==> src/rtl/lap_stopwatch.sv <==
// Lap stopwatch: prescaled BCD counter with start/stop/clear control and a sticky full-scale overflow flag.
// Optional lap freeze of the display is built when LAP_STOPWATCH_LAP_EN is defined.
module lap_stopwatch #(
  parameter int unsigned TICK_DIV   = 1000000,
  parameter int unsigned TICK_W     = 20,
  parameter int unsigned NUM_DIGITS = 4,
  parameter int unsigned TOP_MOD    = 6
) (
  input  logic                    clk,
  input  logic                    reset,
  input  logic                    start_stop,
  input  logic                    clear,
  input  logic                    lap,
  output logic [4*NUM_DIGITS-1:0] digits,
  output logic                    running,
  output logic                    overflow,
  output logic                    lap_hold
);
  localparam int unsigned       DW        = 4 * NUM_DIGITS;
  localparam logic [TICK_W-1:0] TICK_LAST = TICK_W'(TICK_DIV - 1);
  localparam logic [3:0]        TOP_LAST  = 4'(TOP_MOD - 1);

  typedef enum logic [1:0] {IDLE, RUN, PAUSE} state_e;

  state_e            state_q, state_d;
  logic [TICK_W-1:0] presc_q, presc_d;
  logic [DW-1:0]     cnt_q, cnt_d;
  logic [DW-1:0]     disp_q, disp_d;
  logic              ovf_q, ovf_d;
  logic              run_q, run_d;
  logic              hold_q, hold_d;
  logic              tick, do_clear, carry;
  logic [3:0]        dig, dig_last;

  // Control FSM, prescaler and ripple-carry BCD counter.
  always_comb begin
    state_d  = state_q;
    presc_d  = presc_q;
    cnt_d    = cnt_q;
    ovf_d    = ovf_q;
    dig      = '0;
    dig_last = '0;
    tick     = (state_q == RUN) && (presc_q == TICK_LAST);
    do_clear = clear && (state_q != RUN);
    carry    = tick;

    if (do_clear) begin
      state_d = IDLE;
    end else if (start_stop) begin
      case (state_q)
        IDLE:    state_d = RUN;
        RUN:     state_d = PAUSE;
        PAUSE:   state_d = RUN;
        default: state_d = IDLE;
      endcase
    end

    if (state_q == RUN) begin
      presc_d = tick ? '0 : presc_q + TICK_W'(1);
    end

    for (int unsigned i = 0; i < NUM_DIGITS; i++) begin
      dig      = cnt_q[4*i +: 4];
      dig_last = (i == NUM_DIGITS - 1) ? TOP_LAST : 4'd9;
      if (carry) begin
        if (dig == dig_last) begin
          cnt_d[4*i +: 4] = 4'd0;
        end else begin
          cnt_d[4*i +: 4] = dig + 4'd1;
          carry           = 1'b0;
        end
      end
    end
    // Carry out of the top digit means every digit wrapped.
    if (carry) ovf_d = 1'b1;

    if (do_clear) begin
      presc_d = '0;
      cnt_d   = '0;
      ovf_d   = 1'b0;
    end

    run_d = (state_d == RUN);
  end

`ifdef LAP_STOPWATCH_LAP_EN
  logic [DW-1:0] lap_q, lap_d;

  // Lap toggles the frozen display; capture takes the post-edge count.
  always_comb begin
    lap_d  = lap_q;
    hold_d = hold_q;
    if (do_clear) begin
      hold_d = 1'b0;
    end else if (lap && hold_q) begin
      hold_d = 1'b0;
    end else if (lap && (state_q == RUN)) begin
      lap_d  = cnt_d;
      hold_d = 1'b1;
    end
    disp_d = hold_d ? lap_d : cnt_d;
  end

  always_ff @(posedge clk or posedge reset) begin
    if (reset) lap_q <= '0;
    else       lap_q <= lap_d;
  end
`else
  logic unused_lap;
  assign unused_lap = lap;
  assign hold_d     = 1'b0;
  assign disp_d     = cnt_d;
`endif

  always_ff @(posedge clk or posedge reset) begin
    if (reset) begin
      state_q <= IDLE;
      presc_q <= '0;
      cnt_q   <= '0;
      disp_q  <= '0;
      ovf_q   <= 1'b0;
      run_q   <= 1'b0;
      hold_q  <= 1'b0;
    end else begin
      state_q <= state_d;
      presc_q <= presc_d;
      cnt_q   <= cnt_d;
      disp_q  <= disp_d;
      ovf_q   <= ovf_d;
      run_q   <= run_d;
      hold_q  <= hold_d;
    end
  end

  assign digits   = disp_q;
  assign running  = run_q;
  assign overflow = ovf_q;
  assign lap_hold = hold_q;

endmodule

==> config.mk <==
export PLATFORM = asap7
export DESIGN_NAME = lap_stopwatch
export DESIGN_NICKNAME = d
export VERILOG_FILES = /design/src/rtl/lap_stopwatch.sv
export SDC_FILE = /design/constraint.sdc
export NUM_CORES = 1
export LEC_CHECK = 0
export BUFFER_PORTS_ARGS = -buffer_cell BUFx2_ASAP7_75t_R
export CAP_MARGIN = 40
export CELL_PAD_IN_SITES_DETAIL_PLACEMENT = 2
export CELL_PAD_IN_SITES_GLOBAL_PLACEMENT = 2
export CORE_ASPECT_RATIO = 2
export CORE_MARGIN = 1
export CORE_UTILIZATION = 40
export CORNER = BC
export DETAILED_ROUTE_END_ITERATION = 8
export PLACE_DENSITY_LB_ADDON = 0.15
export RECOVER_POWER = 25
export SETUP_SLACK_MARGIN = 50.0
export SLEW_MARGIN = 5
export SYNTH_ARGS = -nofsm -noshare
export SYNTH_HDL_FRONTEND = slang
export SYNTH_SLANG_ARGS = --single-unit
==> constraint.sdc <==
# times in ps, capacitances in fF
create_clock -name clk -period 250 [get_ports clk]
set_input_delay 50 -clock clk [delete_from_list [all_inputs] [get_ports clk]]
set_output_delay 50 -clock clk [all_outputs]
set_load 2 [all_outputs]
==> Implementation_results.wiki, run 1 <==
{| class="wikitable"
! Metric !! Value
|-
| Cell Area, Synth || 35.1 sq um
|-
| Peak supply drop || 3.15 mV
|-
| Final weighted congestion of routability-driven global placement || 0.539
|-
| Endpoints failing setup || 0
|-
| NumNets Final || 363
|-
| Vias in the first global route || 2752
|-
| Detailed-routing iteration count for the pre-antenna-repair pass || 4
|-
| Main area contributors after synthesis || DFFASRHQNx1 43%, INVx1 4.5%, AND4x1 3.8%
|-
| Area share of the largest cell type after synthesis || 43.2%
|-
| Number of antenna-violating nets in the routed design || 0
|-
| Post-Layout Cell Count || 455
|-
| Buffer type at the clock tree root || BUFx4
|-
| Sequential fraction of the synthesis area || 43.2%
|-
| Total of flip-flops plus latches after synthesis || 40
|-
| Crit path DAT || 253 ps
|-
| List of cells traversed by the critical path || OR4x2 -> OR5x2 -> OR2x6 -> OR5x1 -> NOR2x1 -> OA21x2
|-
| Number of remaining DRC errors || 0
|-
| HPWL reported at the end of detailed placement || 593 microns
|-
| Number of instances in the placed design || 421
|-
| Average footprint of a synthesized cell || 0.138 sq um
|-
| Count of buffers inserted at the top-level ports || 21
|-
| Required time of the critical path || 279 ps
|-
| Final Cell Area || 46.0 sq um
|-
| Delay of the slowest critical-path stage || 47 ps
|-
| Cell accounting for the most synthesized area || DFFASRHQNx1
|-
| Transition at the pin with the smallest max-transition slack || 110 ps
|-
| Signed area change from the synthesized netlist to the final layout || 30.9%
|-
| Hold Path Origin || start_stop
|-
| Routed length per instance || 1.86 microns
|-
| CP Capture Type || flop
|-
| Via count || 2736
|-
| GR peak layer || M3
|-
| Core Rows || 48
|-
| Final-report max-slew violation count || 0
|-
| Total Power || 0.551 mW
|-
| R2r startpoint || presc_q[0]
|-
| Power density relative to cell area || 12000 mW/mm^2
|-
| TritonCTS Sinks || 40
|-
| Max cap viols || 0
|-
| Leakage power summed over all cells || 26.9 nW
|-
| DIE HEIGHT || 15.2 microns
|-
| TritonCTS clock tree || done
|-
| Mapped Cells || 255
|-
| Top post-synthesis cells by count || 40 x DFFASRHQNx1, 36 x INVx1, 15 x AND2x2, 15 x AND3x1, 15 x AO21x1
|-
| Detailed-routed wire length on M3 || 511 microns
|-
| Routing usage on M3 || 20.5%
|-
| Number of levels the H-tree was split into || 2
|-
| Routed length on M4 || 28 microns
|-
| Count of filler cells inserted in the layout || 591
|-
| Hold buffer count at CTS || 0
|-
| Hold Violations, Final || 0
|-
| GRT Total Usage || 7.90%
|-
| Number of buffers created by CTS || 5
|-
| Area of placed instances || 42.2 sq um
|-
| Number of vias per cell || 6.01
|-
| Share of synthesized flip-flops with an asynchronous set or reset || 100%
|-
| Top FF cell, synth || DFFASRHQNx1
|-
| Wire length of the first global-routing pass || 1310 microns
|-
| GR Overflow Total || 0
|-
| Count of unique library cells instantiated by Yosys || 38
|-
| Outcome || finished, final reports clean
|-
| Reg clk slew, reported paths || 17 ps
|-
| Initial standard-cell utilization of the core || 41.1%
|-
| Kind of start point of the critical path || flop
|-
| Maximum root-to-sink buffer count || 2
|-
| Die span in x || 8.62 microns
|-
| Wire length the detailed router placed on M2 || 282 microns
|-
| Final antenna diode count || 0
|-
| Type of the tightest min-delay check || input port to flop
|-
| Total negative setup slack || 0 ps
|-
| Clock period minus final worst setup slack || 224 ps
|-
| Die area || 131 sq um
|-
| Drt initial violations || 31
|-
| Source of the critical timing path || presc_q[0]
|-
| Maximum fanout along the worst path || 5
|-
| CORE AREA || 85.4 sq um
|-
| Cell type of the slowest stage on the worst timing path || DFFASRHQNx1
|-
| Boundary pin count || 24
|-
| Max Clock Skew || 2.48 ps
|-
| Timing-limited maximum frequency || 4460 MHz
|-
| Clock latency on the worst-skew pair || 42 ps
|-
| Critical Setup Path Class || flop to flop
|-
| Pin count of the biggest net entering global routing || 25
|-
| Syn. warnings || 1
|-
| Fraction of M4 tracks used by global routing || 1.23%
|-
| Post-route clock period utilization || 89.6%
|-
| Fraction of layout instances using a drive strength above 1 || 37.6%
|-
| Relative slew slack || 65.6%
|-
| RSZ-0062 raised after global routing || yes
|-
| M2 track demand over resource in global routing || 13.1%
|-
| Dominant cell by count in the synthesized netlist || DFFASRHQNx1
|-
| Routed wire length || 846 microns
|}
logic make-up (layout without fill, tap and decap cells):
group,after synthesis,in the layout,synth area share (%)
simple gates,108,108,29.9
xor+xnor,6,6,2.74
buf+inv,45,110,6.85
compound gates,54,54,17.0
other cells,2,41,0.249
flops,40,40,43.2
layout by cell type (no fill, tap or decap), types with 2 or more instances in the layout:
| cell type | instances |
|---|---|
| OAI22x1 | 4 |
| AND3x1 | 15 |
| NOR2x2 | 2 |
| OR4x1 | 5 |
| OAI21x1 | 9 |
| OR2x4 | 3 |
| AND4x1 | 11 |
| OR2x2 | 8 |
| AOI21x1 | 6 |
| AO21x1 | 15 |
| TIEHIx1 | 40 |
| OA211x2 | 7 |
| AO32x1 | 3 |
| OR3x2 | 3 |
| BUFx3 | 38 |
| BUFx6f | 6 |
| OR5x1 | 3 |
| XNOR2x2 | 6 |
| AND5x1 | 3 |
| INVx1 | 35 |
| NOR2x1 | 7 |
| DFFASRHQNx1 | 40 |
| BUFx2 | 24 |
| AND2x2 | 14 |
| OR3x1 | 11 |
| NOR3x1 | 2 |
| AND4x2 | 2 |
| OA21x2 | 7 |
| NAND2x1 | 11 |
| BUFx4 | 5 |
registers in the layout (all words and copies together), names as in the netlist:
| register | count |
|---|---|
| state_q | 2 |
| presc_q | 20 |
| running | 1 |
| digits | 16 |
| overflow | 1 |
area by class of cell:
cell class	count	area [sq um]	area share [%]
flip-flops and latches	40	15.2	33.0
repair buffers	66	5.80	12.6
clock buffers	8	0.831	1.81
tie cells	41	1.79	3.90
multi-input cells	168	18.0	39.1
inverters	36	1.59	3.46
well taps	96	2.80	6.09
power by group:
group | internal, mW | switching (mW)
Sequential | 0.167 | 0.0137
Clock | 0.0761 | 0.0783
Combinational | 0.0857 | 0.131
Total | 0.329 | 0.223
worst max-delay path: cells and delay by family (launching register included):
kind | cells | cell delay, ps
compound gates | 1 | 16
flops | 1 | 47
simple gates | 5 | 147
what timing repair did:
action | 4_1_cts | 5_1_grt
gates resized for setup | 9 | 4
pin swaps | 11 | 12
setup endpoints to repair | 28 | 28
setup buffers | 16 | 10
through the flow:
step,setup slack [ps],utilization [%],hold slack [ps]
after global placement,15.7,49.4,47.6
after detailed placement,13.6,49.4,47.6
final,25.9,53.8,23.7
after CTS,28.9,52.6,22.0
after global routing,22.2,53.8,22.5
after floorplan,22.5,-,44.9
per-layer routing:
metal  vias up  share of wire [%]
M2        1577                 33
M7           -                  0
M6           0                  0
M5           0                2.6
M3          88                 60
M4          21                3.3
M1        1050                  -
path summary, 6_finish.rpt:
| check | to | slack, ps | cells after the start |
|---|---|---|---|
| hold reg to reg | overflow | 49 | 2 |
| setup / recovery | presc_q[19] | 26 | 6 |
| max in group asynchronous | presc_q[15] | 138 | 3 |
| setup reg to reg | presc_q[19] | 26 | 6 |
| hold / removal | state_q[1] | 24 | 3 |
| min in group asynchronous | running | 31 | 2 |
No activity file was read; power rests on OpenSTA's default activity.
==> inputs of run 2 (changes only) <==
clock period = 210 ps   (was 250 ps; I/O delays follow)
==> Implementation_results.wiki, run 2 (synthesized netlist as in run 1, its figures left out) <==
{| class="wikitable"
! Metric !! Value
|-
| Outcome || finished, violations left
|-
| Failing checks || setup timing
|-
| Core Rows || 48
|-
| Worst slack on hold paths || 19.0 ps
|-
| Switching part of the total || 39.2%
|-
| Crit path DAT || 258 ps
|-
| Count of buffers inserted at the top-level ports || 21
|-
| Number of remaining DRC errors || 0
|-
| Wire length of the first global-routing pass || 1840 microns
|-
| Initial standard-cell utilization of the core || 41.1%
|-
| Critical Setup Path Class || flop to flop
|-
| Endpoints failing setup || 22
|-
| Detailed-routed wire length on M3 || 914 microns
|-
| Routed wire length || 1490 microns
|-
| CP Capture Type || flop
|-
| Final-report max-slew violation count || 0
|-
| Clock latency on the worst-skew pair || 44 ps
|-
| DIE HEIGHT || 15.2 microns
|-
| TritonCTS clock tree || done
|-
| NumNets Final || 413
|-
| Drt initial violations || 48
|-
| Die span in x || 8.62 microns
|-
| Detailed-routing iteration count for the pre-antenna-repair pass || 4
|-
| Signed area change from the synthesized netlist to the final layout || 48.0%
|-
| Maximum fanout along the worst path || 4
|-
| Vias in the first global route || 3244
|-
| HPWL reported at the end of detailed placement || 692 microns
|-
| Most frequent standard cell in the layout excluding fill and tap cells || BUFx3
|-
| Boundary pin count || 24
|-
| Total Power || 0.798 mW
|-
| Hold buffer count at CTS || 0
|-
| Clock period minus final worst setup slack || 226 ps
|-
| Largest Register || presc_q
|-
| Sequential cell fraction of total power || 26.9%
|-
| Max Clock Skew || 2.91 ps
|-
| RSZ-0062 raised after global routing || yes
|-
| Power density relative to cell area || 15400 mW/mm^2
|-
| Kind of start point of the critical path || flop
|-
| Fin worst setup slack || -15.9 ps
|-
| Post-route clock period utilization || 108%
|-
| Final weighted congestion of routability-driven global placement || 0.545
|-
| Number of buffers created by CTS || 5
|-
| Routed length per instance || 2.95 microns
|-
| Max cap viols || 0
|-
| Peak supply drop || 3.61 mV
|-
| Leakage power summed over all cells || 35.6 nW
|-
| Final antenna diode count || 0
|-
| GR Overflow Total || 0
|-
| Switching power of the nets || 0.313 mW
|-
| Number of antenna-violating nets in the routed design || 0
|-
| Hold Violations, Final || 0
|-
| Clock network fraction of total power || 31.0%
|-
| GRT Total Usage || 11.5%
|-
| Required time of the critical path || 242 ps
|-
| Combinational cell fraction of total power || 42.1%
|-
| Timing-limited maximum frequency || 4430 MHz
|-
| Largest register FFs || 20
|-
| TritonCTS Sinks || 40
|-
| Final Cell Area || 51.9 sq um
|-
| Most used cells in the layout excluding fill and tap cells || 93 x BUFx3, 40 x DFFASRHQNx1, 40 x TIEHIx1
|-
| Relative slew slack || 53.6%
|-
| Routed length on M4 || 79 microns
|-
| Internal power summed over all cells || 0.485 mW
|-
| Number of vias per cell || 6.66
|-
| Fraction of layout instances using a drive strength above 1 || 48.4%
|-
| Die area || 131 sq um
|-
| Transition at the pin with the smallest max-transition slack || 149 ps
|-
| Area of placed instances || 44.9 sq um
|-
| CORE AREA || 85.4 sq um
|-
| Wire length the detailed router placed on M2 || 420 microns
|-
| Pin count of the biggest net entering global routing || 41
|-
| Type of the tightest min-delay check || input port to flop
|-
| Via count || 3364
|-
| Buffer type at the clock tree root || BUFx4
|-
| Total negative setup slack || -208 ps
|-
| Maximum root-to-sink buffer count || 2
|-
| Number of levels the H-tree was split into || 2
|-
| Reg clk slew, reported paths || 19 ps
|}
-- run 2: changes by cell type in the layout (fill, tap and decap cells not counted), sizes merged --
cell,change
BUF,+50
-- run 2: what timing repair did --
item / in CTS / in global routing
pin swaps: 23 / 23
endpoints found under the hold margin: 0 / 0
setup buffers: 36 / 12
setup endpoints to repair: 50 / 50
resized for setup: 44 / 16
-- run 2: final timing paths --
kind                                  from     endpoint  slack [ps]  depth (start not counted)
worst min-delay path            start_stop   state_q[1]          19                          3
max in group asynchronous            reset    digits[0]         136                          3
worst max-delay path            presc_q[2]  presc_q[19]         -16                          6
worst max register to register  presc_q[2]  presc_q[19]         -16                          6
min in group asynchronous            reset    digits[9]          36                          3
worst min register to register    overflow     overflow          53                          2
-- run 2: power groups by stage --
stage          Combinational (mW)  Clock [mW]  Sequential [mW]
5_1_grt                     0.346       0.254            0.215
3_5_place_dp                0.283           0            0.217
4_1_cts                     0.311       0.244            0.212
6_report                    0.336       0.248            0.215
3_3_place_gp                0.279           0            0.216
2_1_floorplan               0.193           0            0.225
-- run 2: final cells by class --
type / instances / area, sq um
Tap cell: 96 / 2.80
Fill cell: 590 / 33.4
Inverter: 36 / 1.82
Timing Repair Buffer: 116 / 11.1
Clock buffer: 8 / 1.15
Tie cell: 41 / 1.79
Multi-Input combinational cell: 168 / 18.1
Sequential cell: 40 / 15.2
-- run 2: metrics by stage --
step	util, %	setup WS (ps)	cells
after CTS	59.0	-7.19	493
after detailed placement	52.5	-14.4	449
after floorplan	-	-17.5	294
after global routing	60.8	-18.2	505
final	60.8	-15.9	505
after global placement	52.5	-10.9	449
-- run 2: metal layers --
metal  share of wire, %  vias to the layer above  global-route usage (%)
M1                    -                     1150                       -
M2                   28                     1923                    18.7
M3                   61                      236                    30.3
M4                  5.3                       55                    1.67
M5                  5.0                        0                    3.76
M6                    0                        0                       0
M7                    0                        -                       0
-- run 2: worst max-delay path, cell delays in order, from the launching register on --
cell	delay, ps
DFFASRHQNx1	49
OR4x2	43
OR5x2	41
OR2x6	22
OR5x1	31
NOR2x1	10
OA21x2	16
==> inputs of run 3 (changes only) <==
CELL_PAD_IN_SITES_DETAIL_PLACEMENT = default   (was 2)
CELL_PAD_IN_SITES_GLOBAL_PLACEMENT = default   (was 2)
clock period = 275 ps   (was 210 ps; I/O delays follow)
==> Implementation_results.wiki, run 3 (synthesized netlist as in run 1, its figures left out) <==
{| class="wikitable"
! Metric !! Value
|-
| Delay of the slowest critical-path stage || 45 ps
|-
| Post-Layout Cell Count || 435
|-
| Routed length per instance || 1.66 microns
|-
| Final-report max-slew violation count || 0
|-
| Number of instances in the placed design || 413
|-
| RSZ-0062 raised after global routing || yes
|-
| DIE HEIGHT || 15.2 microns
|-
| Outcome || finished, final reports clean
|-
| Drt initial violations || 51
|-
| Register area || 15.2 sq um
|-
| Required time of the critical path || 305 ps
|-
| Via count || 2617
|-
| Total negative setup slack || 0 ps
|-
| Cell type of the slowest stage on the worst timing path || OR5x2
|-
| Relative slew slack || 54.7%
|-
| Number of vias per cell || 6.02
|-
| TritonCTS Sinks || 40
|-
| Fin worst setup slack || 50.8 ps
|-
| Maximum root-to-sink buffer count || 2
|-
| Signed area change from the synthesized netlist to the final layout || 24.7%
|-
| Leakage power summed over all cells || 23.6 nW
|-
| Clock latency on the worst-skew pair || 42 ps
|-
| Type of the tightest min-delay check || input port to flop
|-
| Largest Register || presc_q
|-
| Wire length of the first global-routing pass || 1170 microns
|-
| Utilization of the core after routing || 51.3%
|-
| Final Cell Area || 43.8 sq um
|-
| Die area || 131 sq um
|-
| Count of filler cells inserted in the layout || 504
|-
| Critical Setup Path Class || flop to flop
|-
| Peak supply drop || 3.93 mV
|-
| Timing-limited maximum frequency || 4460 MHz
|-
| Power density relative to cell area || 11500 mW/mm^2
|-
| Transition at the pin with the smallest max-transition slack || 145 ps
|-
| R2r startpoint || presc_q[0]
|-
| Final weighted congestion of routability-driven global placement || 0.518
|-
| TritonCTS clock tree || done
|-
| Total Power || 0.505 mW
|-
| Post-route clock period utilization || 81.5%
|-
| Core Rows || 48
|-
| Boundary pin count || 24
|-
| Hold Violations, Final || 0
|-
| Max cap viols || 0
|-
| CORE AREA || 85.4 sq um
|-
| Kind of start point of the critical path || flop
|-
| Vias in the first global route || 2576
|-
| GRT Total Usage || 6.93%
|-
| Detailed-routing iteration count for the pre-antenna-repair pass || 3
|-
| CP Capture Type || flop
|-
| HPWL reported at the end of detailed placement || 507 microns
|-
| Crit path DAT || 254 ps
|-
| Routed wire length || 720 microns
|-
| Max Clock Skew || 2.33 ps
|-
| Source of the critical timing path || presc_q[0]
|-
| Fraction of layout instances using a drive strength above 1 || 32.7%
|-
| Place WS || 30.2 ps
|-
| Count of buffers inserted at the top-level ports || 21
|-
| Number of buffers created by CTS || 5
|-
| GR Overflow Total || 0
|-
| Reg clk slew, reported paths || 18 ps
|-
| Multi-input gate area in the final layout || 17.9 sq um
|-
| Number of antenna-violating nets in the routed design || 0
|-
| Die span in x || 8.62 microns
|-
| Worst slack on hold paths || 27.9 ps
|-
| Clock period minus final worst setup slack || 224 ps
|-
| Pin count of the biggest net entering global routing || 41
|-
| Maximum fanout along the worst path || 5
|-
| Area of placed instances || 41.3 sq um
|-
| Final antenna diode count || 0
|-
| List of cells traversed by the critical path || OR4x2 -> OR5x2 -> OR2x6 -> OR5x1 -> NOR2x1 -> OA21x2
|-
| Hold Path Origin || start_stop
|-
| Initial standard-cell utilization of the core || 41.1%
|-
| Number of levels the H-tree was split into || 2
|-
| Largest register FFs || 20
|-
| NumNets Final || 344
|-
| Endpoints failing setup || 0
|-
| Buffer type at the clock tree root || BUFx4
|-
| Most used cells in the layout excluding fill and tap cells || 40 x DFFASRHQNx1, 40 x TIEHIx1, 36 x INVx1
|-
| Number of remaining DRC errors || 0
|}
## run 3: cell count changes in the layout (fill, tap and decap cells not counted), moves of 3 or more
cell    before  now
BUFx3       93   24
BUFx2        5   23
BUFx6f      18    0
INVx1       24   36
INVx2        8    0
INVx3        3    0
## run 3: final timing paths
| kind | end | slack, ps | cells past startpoint |
|---|---|---|---|
| hold / removal | state_q[1] | 28 | 3 |
| max in group asynchronous | presc_q[9] | 189 | 3 |
| hold reg to reg | overflow | 49 | 2 |
| setup / recovery | presc_q[19] | 51 | 6 |
| min in group asynchronous | running | 51 | 3 |
| setup reg to reg | presc_q[19] | 51 | 6 |
## run 3: layout make-up
class	instances	share of cell area, %
Tap cell	96	6.39
Tie cell	41	4.10
Inverter	36	3.60
Timing Repair Buffer	46	8.46
Sequential cell	40	34.6
Clock buffer	7	1.86
Multi-Input combinational cell	169	41.0
## run 3: timing repair
item / 4_1_cts / 5_1_grt
hold buffers: 0 / 0
hold endpoints to repair: 0 / 0
setup buffers: 6 / 8
endpoints found under the setup margin: 15 / 9
pin swaps: 3 / 6
resized for setup: 2 / 5
cloned: 1 / 0
## run 3: worst max-delay path, delay by kind of cell, from the launching register on
kind	cells	cell delay, ps
flip-flops	1	44
AO/OA/AOI/OAI	1	16
AND/OR/NAND/NOR	5	151
## run 3: routing by layer
metal | routed length, microns | part of all wire [%] | track usage [%]
M7 | 0 | 0 | 0
M6 | 0 | 0 | 0
M5 | 18 | 2.5 | 2.22
M4 | 25 | 3.5 | 1.33
M3 | 449 | 62 | 17.7
M2 | 226 | 31 | 11.8
## run 3: power by group
group / switching [mW] / internal (mW)
logic: 0.119 / 0.0796
clock network: 0.0720 / 0.0728
registers: 0.00997 / 0.152
